**config.mk**
```make
export PLATFORM = ihp-sg13g2
export DESIGN_NAME = guess_entry
export DESIGN_NICKNAME = d
export VERILOG_FILES = /design/src/rtl/guess_entry.sv
export SDC_FILE = /design/constraint.sdc
export NUM_CORES = 1
export LEC_CHECK = 0
export BUFFER_PORTS_ARGS = -buffer_cell sg13g2_buf_2
export CAP_MARGIN = 20
export CORE_MARGIN = 18
export CORE_UTILIZATION = 35
export CTS_BUF_LIST = sg13g2_buf_8
export DETAILED_ROUTE_END_ITERATION = 16
export PLACE_DENSITY = 0.59
export SLEW_MARGIN = 10
export SYNTH_ARGS = -nofsm -noshare
export SYNTH_HDL_FRONTEND = slang
export SYNTH_SLANG_ARGS = --single-unit
```
**constraint.sdc**
```tcl
create_clock -name clk -period 2.15 [get_ports clk]
set_input_delay 0.1075 -clock clk [delete_from_list [all_inputs] [get_ports clk]]
set_output_delay 0.1075 -clock clk [all_outputs]
set_load 0.02 [all_outputs]
```
**src/rtl/guess_entry.sv**
```systemverilog
// guess_entry -- digit-entry and scoring core for a four-digit "bulls and cows"
// guessing game.
//
// The raw enter button is synchronised and debounced. Each accepted press
// shifts one switch digit into the current guess. A digit is rejected if it
// is invalid or is already in the guess. When four digits are in, the guess
// is scored against the secret for one cycle. The game then goes on,
// or ends as won or lost.
//
// Ports
//   clk          single clock, rising edge
//   rst          asynchronous active-high reset
//   num          switch digit 0-9 (15 = invalid)
//   nonerror     1 = num holds a valid digit
//   key_n        raw active-low enter button, asynchronous to clk
//   new_game     synchronous restart request, sampled every cycle
//   secret       four BCD digits, [15:12] leftmost
//   guess        entered digits, 4'hF marks a blank position
//   digit_cnt    digits entered in the current guess (0-4)
//   a_cnt        last score: right digit in the right position
//   b_cnt        last score: right digit in the wrong position
//   result_valid one-cycle pulse when a_cnt/b_cnt update
//   err          one-cycle pulse on a rejected entry
//   attempts     scored guesses this game
//   win / lose   high while the game is won / lost
module guess_entry #(
  parameter int DEB_CYCLES = 4,
  parameter int MAX_TRIES  = 8
) (
  input  logic        clk,
  input  logic        rst,
  input  logic [3:0]  num,
  input  logic        nonerror,
  input  logic        key_n,
  input  logic        new_game,
  input  logic [15:0] secret,
  output logic [15:0] guess,
  output logic [2:0]  digit_cnt,
  output logic [2:0]  a_cnt,
  output logic [2:0]  b_cnt,
  output logic        result_valid,
  output logic        err,
  output logic [3:0]  attempts,
  output logic        win,
  output logic        lose
);

  localparam int CNT_W = (DEB_CYCLES > 1) ? $clog2(DEB_CYCLES) : 1;
  localparam logic [CNT_W-1:0] CNT_LAST  = CNT_W'(DEB_CYCLES - 1);
  localparam logic [3:0]       TRIES_MAX = 4'(MAX_TRIES);

  typedef enum logic [1:0] {ENTRY, COMPARE, WON, LOST} state_t;

  state_t           state;
  logic             key_meta;
  logic             key_sync;
  logic             key_level;   // debounced button level, 1 = released
  logic [CNT_W-1:0] deb_cnt;
  logic             accept;
  logic [2:0]       score_a;
  logic [2:0]       score_b;
  logic [3:0]       attempts_inc;

  // Count the positions where the guess digit equals the secret digit.
  function automatic logic [2:0] count_a(input logic [15:0] g, input logic [15:0] s);
    logic [2:0] n;
    n = 3'd0;
    for (int i = 0; i < 4; i++)
      if (g[4*i +: 4] == s[4*i +: 4]) n = n + 3'd1;
    return n;
  endfunction

  // Count the pairs (i, j), i != j, where guess digit i equals secret digit j.
  function automatic logic [2:0] count_b(input logic [15:0] g, input logic [15:0] s);
    logic [2:0] n;
    n = 3'd0;
    for (int i = 0; i < 4; i++)
      for (int j = 0; j < 4; j++)
        if (i != j && g[4*i +: 4] == s[4*j +: 4]) n = n + 3'd1;
    return n;
  endfunction

  // Blank positions hold 4'hF and so never match a digit in range.
  function automatic logic is_dup(input logic [15:0] g, input logic [3:0] d);
    logic hit;
    hit = 1'b0;
    for (int i = 0; i < 4; i++)
      if (g[4*i +: 4] == d) hit = 1'b1;
    return hit;
  endfunction

  assign score_a      = count_a(guess, secret);
  assign score_b      = count_b(guess, secret);
  assign attempts_inc = attempts + 4'd1;

  // Button synchroniser and debouncer. The level flips only after the
  // synchronised input has differed from it for DEB_CYCLES cycles in a row.
  // A press produces a one-cycle accept pulse.
  always_ff @(posedge clk or posedge rst) begin
    if (rst) begin
      key_meta  <= 1'b1;
      key_sync  <= 1'b1;
      key_level <= 1'b1;
      deb_cnt   <= '0;
      accept    <= 1'b0;
    end else begin
      key_meta <= key_n;
      key_sync <= key_meta;
      accept   <= 1'b0;
      if (key_sync != key_level) begin
        if (deb_cnt == CNT_LAST) begin
          key_level <= key_sync;
          deb_cnt   <= '0;
          accept    <= ~key_sync;
        end else begin
          deb_cnt <= deb_cnt + CNT_W'(1);
        end
      end else begin
        deb_cnt <= '0;
      end
    end
  end

  // Game FSM. All outputs are registered here.
  always_ff @(posedge clk or posedge rst) begin
    if (rst) begin
      state        <= ENTRY;
      guess        <= 16'hFFFF;
      digit_cnt    <= 3'd0;
      a_cnt        <= 3'd0;
      b_cnt        <= 3'd0;
      attempts     <= 4'd0;
      result_valid <= 1'b0;
      err          <= 1'b0;
      win          <= 1'b0;
      lose         <= 1'b0;
    end else begin
      result_valid <= 1'b0;
      err          <= 1'b0;
      if (new_game) begin
        // Restart takes priority over any accept or scoring in this cycle.
        state     <= ENTRY;
        guess     <= 16'hFFFF;
        digit_cnt <= 3'd0;
        a_cnt     <= 3'd0;
        b_cnt     <= 3'd0;
        attempts  <= 4'd0;
        win       <= 1'b0;
        lose      <= 1'b0;
      end else begin
        case (state)
          ENTRY: begin
            if (accept) begin
              if (!nonerror || num > 4'd9 || is_dup(guess, num)) begin
                err <= 1'b1;
              end else begin
                guess     <= {guess[11:0], num};
                digit_cnt <= digit_cnt + 3'd1;
                if (digit_cnt == 3'd3) state <= COMPARE;
              end
            end
          end
          COMPARE: begin
            a_cnt        <= score_a;
            b_cnt        <= score_b;
            result_valid <= 1'b1;
            attempts     <= attempts_inc;
            if (score_a == 3'd4) begin
              state <= WON;
              win   <= 1'b1;
            end else if (attempts_inc == TRIES_MAX) begin
              state <= LOST;
              lose  <= 1'b1;
            end else begin
              state     <= ENTRY;
              guess     <= 16'hFFFF;
              digit_cnt <= 3'd0;
            end
          end
          WON, LOST: begin
            // Game over: presses are ignored until new_game.
          end
          default: state <= ENTRY;
        endcase
      end
    end
  end

endmodule

```
==> results of run 1 <==
[worst max-delay path, cell delays in order (launching register included)]
cell	delay (ps)
dfrbpq_1	290
xnor2_1	130
nor4_2	200
xnor2_1	140
xnor2_1	120
xnor2_1	200
xnor2_1	280
nor2_1	90
a22oi_1	140
nor3_1	70
or4_1	200
[routing by layer]
metal / vias to the layer above / routed length, um / part of all wire / GRT usage
Metal2: 1232 / 5840 / 0.49 / 0.139
Metal5: - / 0 / 0 / 0
Metal3: 46 / 5960 / 0.49 / 0.111
Metal4: 0 / 236 / 0.020 / 0
Metal1: 1462 / - / - / -
[logic make-up (layout without fill, tap and decap cells)]
group | after synthesis | after routing | synth area share
multiplexers | 3 | 3 | 0.0100
flip-flops | 41 | 41 | 0.346
AND/OR/NAND/NOR | 125 | 125 | 0.209
buffers and inverters | 58 | 136 | 0.0854
XOR/XNOR | 102 | 102 | 0.255
AO/OA/AOI/OAI | 56 | 56 | 0.0939
[power by group through the flow]
stage	Sequential [mW]	Combinational [mW]	Clock [mW]
after floorplan	1.33	0.691	0
after global placement	1.36	0.885	0
after detailed placement	1.37	0.897	0
after CTS	1.36	0.902	0.536
after global routing	1.37	0.990	0.570
final	1.36	0.896	0.523
[area by class of cell]
cell class	count	area (sq um)	share of cell area
Sequential cell	41	2010	0.308
Clock buffer	9	212	0.0326
Inverter	27	147	0.0226
Timing Repair Buffer	93	815	0.125
Clock inverter	7	38.1	0.00585
Multi-Input combinational cell	286	3290	0.506
[through the flow]
step | hold WS (ps) | power [mW] | area [sq um]
detailed placement | 186 | 2.26 | 6270
global route | 26.1 | 2.93 | 6520
floorplan | 158 | 2.02 | 5800
finish | 42.4 | 2.78 | 6520
CTS | 28.6 | 2.79 | 6520
global placement | 187 | 2.25 | 6270
[state kept, by name, summed over array words and instances, names as in the netlist]
register and cells:
accept 1, b_cnt 3, key_meta 1, win 1, attempts 4, lose 1
state 2, a_cnt 3, guess 16, key_level 1, digit_cnt 3, deb_cnt 2
result_valid 1, err 1, key_sync 1
[path summary, 6_finish.rpt]
kind	endpoint	slack, ps	cells past startpoint
worst min-delay path	key_meta	40	2
worst max-delay path	b_cnt[2]	180	10
worst min register to register	key_sync	190	0
max in group asynchronous	b_cnt[2]	1360	4
worst max register to register	b_cnt[2]	180	10
min in group asynchronous	guess[3]	240	2
[repair_timing]
item	in CTS	in global routing
endpoints found under the setup margin	0	1
setup buffers	0	0
hold buffers	0	0
[layout by cell type (no fill, tap or decap), drive strengths merged]
master  count
inv        34
nand3      19
and2        2
xor2       20
nand3b      6
a221oi      4
or4         1
and4        1
nand2      26
a22oi       2
xnor2      82
nand4       8
a21oi      12
nor4       18
nand2b      5
mux2        3
nor2       28
and3        1
o21ai      35
nor3        6
or2         3
buf       102
nor2b       1
dfrbpq     41
a21o        3
==> results.txt, run 1 <==
The run finished with clean final reports. The fraction of layout cells with a size suffix above 1 is 0.175. The final layout contains 483 nets. After detailed routing, the number of remaining DRC violations is 0. The maximum number of pins on one net before global-route repair is 9.

The internal power summed over all cells is 1.95 mW. The post-synth net total came out at 410. The register area share after synthesis came out at 0.346. The count of buffers inserted at the top-level ports came out at 57.

The number of violations reported at the end of detailed-routing iteration 0 is 150. The maximum fanout encountered on the critical timing path is 7. The via count is 2,740. Dividing the detail-routed wire length by the instance count gives 26.0 um.

The number of hold violations in the final report came to 0. Among all flip-flop cells after synthesis, the most frequent one is dfrbpq_1. The area growth from synthesis to layout is 12.4%. The synthesized flop and latch total came out at 41.

The total I/O pin count is 58. The root buffer cell chosen for the clock tree is buf_8. After detailed placement, the design holds a cell count of 447. The switching portion of total power came out at 0.299. The switching power is 829 uW. The sort of element at the start of the critical path is a flip-flop. The largest vdd supply drop is 3.88 mV. The number of well taps came out at 0. The final-report max-slew violation count is 0. Summed over all instances, the cell type with the most area after synthesis is dfrbpq_1. For this run, the detailed router's first-pass iteration total came to 4. The row count came out at 33.

The worst path setup slack after routing came out at 177 ps. The total power density per cell area is 426 nW/um^2. The path class of the tightest hold or removal check is primary input to flip-flop. Wires add up to 12,000 um. The share of total power dissipated in the clock network is 0.188. The global placement routability congestion is 0.545.

The time the final worst path needs with I/O delays and setup came out at 1970 ps. At the placement stage, the worst setup path has a slack of 185 ps. The number of different library cells in the post-synthesis netlist came out at 32. The final cell count without fillers came out at 463. After synthesis, the most frequently instantiated cells are xnor2_1, dfrbpq_1, o21ai_1. The number of antenna violations at the first check in global routing is 0. The data arrival time of the critical path came out at 2030 ps. The remaining max-slew budget at the tightest pin came out at 0.837. The number of max-fanout violations in the final report is 0. TritonCTS built the clock tree. The die area came out at 27,100 sq um. Buffers inserted during clock tree synthesis total 9. The maximum clock insertion buffer count came out at 2.

The initial standard-cell utilization of the core came out at 0.363. After filler insertion, the fill cell instance count of the layout stands at 1,039. The clock edge transition at the registers on the reported setup and hold paths is 30 ps.

The core utilization of the finished layout is 0.408. Setup repair after global routing left no endpoint under its margin. The final-layout setup total negative slack is 0 ps. Synthesis produced a netlist whose cell count is 385. The summed instance area of the synthesized netlist came out at 5800 sq um. The clock arrives with 2.14 ps of skew.

The tree built by TritonCTS fans out to 41 sinks. In this run the remaining antenna-violating nets after routing total 0. STA classifies the critical path endpoint as a flip-flop. The mean instance size in the synthesized netlist came out at 15.1 sq um. The startpoint identified for the worst register-to-register timing path is guess[4]. The floorplan core area came out at 16,000 sq um. The data required time of the worst path is 2200 ps. The clock latency reported for the late side of the worst-skew pair came out at 170 ps. The count of instances resized after the clock tree is built is 0. The antenna diode count came out at 0.

Detailed placement finished with a half-perimeter wire length of 9830 um. By instance count, the leading cell after synthesis is xnor2_1. The proportion of netlist area held by the largest area contributor is 0.346. The first global-routing pass estimated 18,600 um of wire. Ranked by total cell area, the synthesized netlist is headed by dfrbpq_1, xnor2_1, o21ai_1. The power share of the sequential group came out at 0.489. Timing would allow up to 507 MHz. The H-tree depth came out at 3. The kind of critical path is flip-flop to flip-flop. The setup-violating endpoint count in the final report came out at 0. The final clock period utilization by the worst path is 0.918. The overall die height came out at 165 um.

Using the TritonRoute via totals, the vias-per-cell ratio works out to 5.92. The all-layer global routing usage came out at 0.0618. The most critical setup path has its startpoint at guess[4]. The horizontal die dimension is 165 um. The total leakage power came out at 615 nW. The via count of the first global-routing pass came out at 2,868. For this run, the number of Yosys warnings is 1.

The portion of total power attributed to combinational logic came out at 0.323. The total overflow reported by the global router is 0. The source of the worst hold timing path is key_n. The transition at the pin with the smallest max-transition slack came out at 409 ps. Across the run, the number of max-cap violations was 0.
(Power assumes the default switching activity.)
==> run 2, diff against run 1 <==
Settings changed: ABC_AREA set to 1.
==> results.txt, run 2 <==
The flow ran to the end, but the final reports show violations. The final reports fail on setup timing. For this run the aggregate overflow at the end of global routing stands at 0.

Buffers inserted during clock tree synthesis total 9. The cell type contributing the most total cell area after synthesis is dfrbpq_1. The number of sinks handled by clock tree synthesis is 41.

The first detailed-routing pass took 5 iterations. The initial standard-cell utilization of the core came out at 0.360. The first global-routing pass estimated 18,600 um of wire. The type of element capturing the critical path is a flip-flop.

The proportion of netlist area held by the largest area contributor is 0.351. The transition at the pin with the smallest max-transition slack came out at 358 ps. The total power density per cell area is 418 nW/um^2. The setup-violating endpoint count in the final report came out at 2. The worst hold path belongs to the class primary input to flip-flop. The final clock period utilization by the worst path is 1.01. The via density per instance came out at 5.52. By count the netlist is led by xor2_1, inv_1, nand2_1. The count of mapped cells out of synthesis is 421. The worst setup path is launched from a flip-flop. The die area came out at 26,800 sq um. The clock root buffer master is buf_8.

After detailed routing, the total wire length is 11,900 um. The largest vdd supply drop is 6.12 mV. The register name with the most flops is guess. The via count came out at 2,804. The clock latency reported for the late side of the worst-skew pair came out at 170 ps. The highest cell delay on the worst timing path is 230 ps. The final-layout setup total negative slack is -23.0 ps.

Leaving out fill and tap cells, the most frequent cells in the layout are inv_1, xor2_1, buf_2. The final cell count without fillers came out at 508. The endpoint identified for the worst register-to-register timing path is b_cnt[2]. The buffering stage count on the worst path with inverters included came out at 2.

The data required time of the worst path came out at 2200 ps. The via count of the first global-routing pass came out at 2,894. The number of hold-repair buffers added at the cts stage is 0.

The number of cells on the worst reg-to-reg path is 22. TritonCTS built the clock tree. The register area share after synthesis is 0.351. The share of total power dissipated in the clock network is 0.195.

The half-perimeter wire length of the detailed placement result came out at 9560 um. The H-tree depth is 3. Of the total power, combinational logic draws 0.312. By instance count, the leading cell after synthesis is xor2_1. The fill cell total of the finished layout is 1,060. In the synthesized netlist the dominant register cell turns out to be dfrbpq_1. After detailed placement, the total cell area comes to 6150 sq um.

In this run the static leakage power is 606 nW. The signal on the critical path passes through xor2_1 > nand2_1 > nor3_2 > nand2_2 > nand2_2 > nand2_2 > nand3_1 > nand3_1 > nand3_1 > nand3_1 > nand3_1 > buf_4 > nand3_1 > nand3_1 > inv_2 > a21oi_2 > xnor2_1 > nand2_2 > nand2_1 > nand2_2 > nand3_1 > nand2_2. The initialized floorplan defines 33 standard-cell rows. The number of antenna violations at the first check in global routing came out at 0. On the critical path, the stage with the largest delay is an instance of dfrbpq_2.

The depth of the worst hold-timing path is 2. The leading cell type in the layout, fill and taps excluded is inv_1. In this run the critical register-to-register path is launched from guess[1].

The maximum fanout encountered on the critical timing path is 5. The fraction of layout cells with a size suffix above 1 is 0.181. The cell repeated most along the worst path is nand3_1.

Timing analysis after detailed placement gives a worst setup slack of -58.3 ps. The clock edge transition at the registers on the reported setup and hold paths came out at 30 ps. The global placement routability congestion is 0.488. The floorplan core area came out at 15,900 sq um. The overall die height came out at 164 um. The remaining max-slew budget at the tightest pin is 0.857.

The power share of the sequential group came out at 0.493. The mean instance size in the synthesized netlist came out at 13.6 sq um. The antenna diode count is 0. Internal power comes to 1.90 mW. Data on the critical path arrives at its endpoint at 2230 ps. The die is 164 um wide. For this run, design rule violations remaining after detail routing come to 0. The number of placed instances with taps included came out at 483. The number of flip-flops under the largest register name is 16.

The switching power came out at 814 uW. The design area is 6490 sq um. The internal reg-to-reg setup slack came out at -20 ps. The overall power came out at 2.72 mW. The count of buffers inserted at the top-level ports is 57. From synthesis to final layout, the design area changed by 13.5%. The largest registers in the layout are guess x16, attempts x4. The core utilization of the finished layout came out at 0.409. The synthesized flop and latch total is 41.

Sorting the synthesized cells by area gives the leading types as dfrbpq_1, xor2_1, nand2_1. The switching portion of total power is 0.300. The number of well taps is 0.

The worst path setup slack after routing is -22.7 ps. The routed design could run at a clock period as short as 2170 ps. On the final layout, the worst hold slack is 44.4 ps.

The post-synth net total came out at 446. The count of max-cap constraint violations is 0. The final antenna-violating net count came out at 0.

Setup repair after global routing could not meet its margin everywhere. On the critical path the largest part of the delay comes from simple AND/OR/NAND/NOR gates. The total I/O pin count came out at 58. The synthesis warning total is 1. The number of violations reported at the end of detailed-routing iteration 0 is 133. The average wire length per cell after detail routing came out at 23.5 um. The critical path in this run is classified as flip-flop to flip-flop. The number of max-fanout violations in the final report came out at 0. The source of the worst hold timing path is key_n. The clock arrives with 3.85 ps of skew. The final-stage net count came out at 528. The maximum clock insertion buffer count came out at 2. Entering global routing, the biggest net connects 9 pins. The all-layer global routing usage came out at 0.0614. The final-report max-slew violation count is 0. Static timing analysis puts the maximum clock frequency at 460 MHz. The number of different library cells in the post-synthesis netlist is 30.

The number of hold violations in the final report came to 0. In this run the cell area of the synthesized design comes to 5720 sq um. For hold timing, the worst endpoint is key_meta.
-- run 2: metal layers --
| layer | track usage | up-vias | routed length [um] |
|---|---|---|---|
| Metal1 | - | 1514 | - |
| Metal2 | 0.153 | 1254 | 6550 |
| Metal3 | 0.0984 | 36 | 5240 |
| Metal5 | 0 | - | 0 |
| Metal4 | 0 | 0 | 129 |
-- run 2: cell families after synthesis --
logic type                share of synthesized area
and+or+nand+nor                               0.247
xor gates and xnor gates                      0.221
buffers and inverters                         0.106
AOI/OAI and AO/OA                            0.0711
DFF                                           0.351
muxes                                       0.00317
-- run 2: worst max-delay path by stage --
stage | from | end | slack (ps) | cells past startpoint
final | guess[1] | b_cnt[2] | -20 | 22
after floorplan | guess[1] | b_cnt[2] | 110 | 21
after global placement | guess[1] | b_cnt[2] | 3 | 19
after detailed placement | guess[1] | b_cnt[2] | -60 | 19
after global routing | guess[1] | b_cnt[2] | -280 | 22
after CTS | guess[1] | b_cnt[2] | 6 | 22
-- run 2: what timing repair did --
item	4_1_cts	5_1_grt
setup buffers	6	3
resized for setup	4	1
pin swaps	2	4
endpoints found under the setup margin	2	3
-- run 2: area by class of cell --
| class | count | area (sq um) | area share |
|---|---|---|---|
| clock buffers | 9 | 212 | 0.0327 |
| clock inverters | 7 | 38.1 | 0.00587 |
| inverters | 57 | 312 | 0.0481 |
| multi-input cells | 299 | 3110 | 0.479 |
| flip-flops and latches | 41 | 2020 | 0.311 |
| repair buffers | 95 | 804 | 0.124 |
-- run 2: power groups by stage --
| stage | sequential (mW) | combinational [mW] | clock [mW] |
|---|---|---|---|
| 3_5_place_dp | 1.35 | 0.829 | 0 |
| 5_1_grt | 1.36 | 0.941 | 0.570 |
| 3_3_place_gp | 1.34 | 0.813 | 0 |
| 4_1_cts | 1.34 | 0.839 | 0.537 |
| 2_1_floorplan | 1.31 | 0.661 | 0 |
| 6_report | 1.34 | 0.847 | 0.528 |
==> run 3, diff against run 2 <==
--- a/config.mk
+++ b/config.mk
@@ -8,5 +8,5 @@
 export ABC_AREA = 1
 export BUFFER_PORTS_ARGS = -buffer_cell sg13g2_buf_2
-export CAP_MARGIN = 20
+export CAP_MARGIN = 5
 export CORE_MARGIN = 18
 export CORE_UTILIZATION = 35
==> constraint.sdc (replaced) <==
create_clock -name clk -period 2.15 [get_ports clk]
set_input_delay 0 -clock clk [delete_from_list [all_inputs] [get_ports clk]]
set_output_delay 0 -clock clk [all_outputs]
set_load 0.02 [all_outputs]
==> results.txt, run 3 (synthesized netlist as in run 2, its figures left out) <==
The all-layer global routing usage is 0.0610. The cell with the largest stage delay on the worst path is dfrbpq_2. The signal on the critical path passes through xor2_1 > nand2_1 > nor3_2 > or2_2 > nand3_1 > nand3_1 > nand3_1 > buf_1 > a21oi_1 > xnor2_1 > xor2_1 > xor2_1 > xnor2_1 > nand2_2 > nand2_1 > nand2_2 > nand3_1 > nand2_2. The detailed-route DRC error count came out at 0. The routed length on Metal3 is 5250 um. The first global-routing pass estimated 18,300 um of wire. The overall die height came out at 164 um. The horizontal die dimension is 164 um. The number of max-fanout violations in the final report is 0. Setup repair after global routing could not meet its margin everywhere. The final-stage net count is 522. The analysis attributes to cell leakage a power of 610 nW. The first routing iteration left 138 violations.

The H-tree depth came out at 3. For the worst setup path, the data required time is 2210 ps. Subtracting the final worst setup slack from the clock period gives 2240 ps.

The library cell used most frequently in the layout, excluding fill and tap cells, is inv_1. The area growth from synthesis to layout is 12.8%. The clock latency reported for the late side of the worst-skew pair came out at 180 ps. The number of flip-flops under the largest register name is 16. The internal power summed over all cells is 1.90 mW. The switching portion of total power came out at 0.300.

The total length of routed Metal4 wires came out at 238 um. The total I/O pin count is 58. The setup-violating endpoint count in the final report came out at 2. The root buffer cell chosen for the clock tree is buf_8.

In the final routing, the length of wire on Metal2 measures 6300 um. The number of search-and-repair iterations in the first detailed-routing pass came out at 4. The antenna diode count is 0. The average wire length per cell after detail routing came out at 23.5 um. The final clock period utilization by the worst path came out at 1.04. The initialized floorplan defines 33 standard-cell rows.

The kind of critical path is flip-flop to flip-flop. The top achievable clock speed is 446 MHz. The routed layout has 2,758 vias. Signal routing reaches up to Metal4. The core utilization of the finished layout came out at 0.406. The switching power is 815 uW. The die area came out at 26,800 sq um. The half-perimeter wire length of the detailed placement result came out at 9400 um. The overall power came out at 2.72 mW. The power share of the sequential group is 0.494. The final layout contains routed wiring with a total length of 11,800 um. The global placement routability congestion is 0.488. The portion of total power attributed to combinational logic is 0.310. The total power density per cell area is 422 nW/um^2. The share of power burned in the clock network came out at 0.196. The worst setup path is captured at a flip-flop. The fill cell total of the finished layout is 1,047. The multi-input combinational cell area is 3110 sq um. The checks that failed: setup timing. The sort of element at the start of the critical path is a flip-flop. VDD sags by at most 4.46 mV.

The register area came out at 2020 sq um. The remaining max-slew budget at the tightest pin came out at 0.871. Of the cells placed in the final design, the portion with a size suffix greater than 1 is 0.183. The register name with the most flops is guess. The number of well taps is 0. The maximum fanout encountered on the critical timing path came out at 5.

The maximum clock insertion buffer count is 2. The via density per instance is 5.49. Among cell families on the critical path, the largest total delay comes from simple AND/OR/NAND/NOR gates.

The initial utilization of the core area, before any placement, comes to 0.360. The total overflow reported by the global router is 0. The final-report max-slew violation count is 0. The number of buffers added by the clock tree synthesis step is 9. The data arrival time of the critical path came out at 2300 ps. The design area is 6450 sq um. The number of antenna violations at the first check in global routing was 0.

The number of hold violations in the final report is 0. The worst path setup slack after routing is -89.8 ps. The transition at the pin with the smallest max-transition slack is 323 ps.

The worst min-delay path class is primary input to flip-flop. The via count of the first global-routing pass came out at 2,798. The count of buffers inserted at the top-level ports came out at 57. The clock edge transition at the registers on the reported setup and hold paths came out at 30 ps.

By instance count, the cell type seen most on the critical path is nand3_1. The final antenna-violating net count came out at 0. In this run the cell area measured after placement is 6100 sq um. In the layout the commonest cells are inv_1, xor2_1, buf_2. The flow ran to the end, but the final reports show violations. The CTS tree is done. In the final layout, the registers with the most flip-flops are guess x16, attempts x4. The region available for standard cell placement spans 15,900 sq um.

The number of buffers and inverters on the critical path is 1. The maximum number of pins on one net before global-route repair came out at 9. The highest cell delay on the worst timing path came out at 230 ps. Counting every sink on the clock net gives 41.

The pre-CTS worst setup slack came out at -50.3 ps. The worst clock skew came out at 5.01 ps. The count of max-cap constraint violations is 0.
## run 3: cell count changes in the layout (fill, tap and decap cells not counted)
cell           previous run  this run
nand2_1                  56        54
dlygate4sd3_1             0         1
nand2_2                  10        12
buf_4                     1         0
a21oi_1                   9        10
a21oi_2                   2         1
buf_1                    35        29
## run 3: final cells by class
type / count / area share
multi-input cells: 299 / 0.482
flip-flops and latches: 41 / 0.313
repair buffers: 89 / 0.118
inverters: 57 / 0.0484
clock buffers: 9 / 0.0329
clock inverters: 7 / 0.00591
## run 3: repair_timing
action                                  in CTS  in global routing
endpoints found under the setup margin       2                  3
gates cloned                                 0                  0
hold endpoints to repair                     1                  0
gates resized for setup                      4                  2
setup buffers                                2                  7
pin swaps                                    0                 16
hold buffers                                 1                  0
## run 3: power by group through the flow
stage,sequential (mW),clock [mW],combinational (mW)
2_1_floorplan,1.31,0,0.661
3_5_place_dp,1.35,0,0.820
4_1_cts,1.34,0.543,0.828
5_1_grt,1.36,0.575,0.946
6_report,1.34,0.533,0.843
3_3_place_gp,1.35,0,0.808
## run 3: through the flow
stage	instances	TNS, ps	hold WS, ps
5_1_grt	502	-874	24.3
3_3_place_gp	476	0	113
6_report	502	-165	25.3
2_1_floorplan	421	0	50.8
4_1_cts	495	0	10.9
3_5_place_dp	476	-71.6	117
## run 3: path summary, 6_finish.rpt
path,startpoint,end,slack (ps),depth (start not counted)
setup / recovery,guess[1],b_cnt[2],-90,18
hold / removal,new_game,attempts[3],30,2
setup reg to reg,guess[1],b_cnt[2],-90,18
hold reg to reg,key_meta,key_sync,190,0
max in group asynchronous,rst,result_valid,1490,4
min in group asynchronous,rst,guess[2],180,2
## run 3: metal layers
layer,GRT usage,up-vias
Metal1,-,1498
Metal5,0,-
Metal2,0.151,1226
Metal4,0.00103,0
Metal3,0.0979,34
## run 3: worst register-to-register path, stage delays in order (launching register included)
cell      delay [ps]
dfrbpq_2         230
xor2_1           130
nand2_1           70
nor3_2           170
or2_2            150
nand3_1          130
nand3_1           80
nand3_1          130
buf_1            100
a21oi_1          100
xnor2_1          130
xor2_1           160
xor2_1           160
xnor2_1          140
nand2_2           80
nand2_1           50
nand2_2           40
nand3_1           50
nand2_2           40
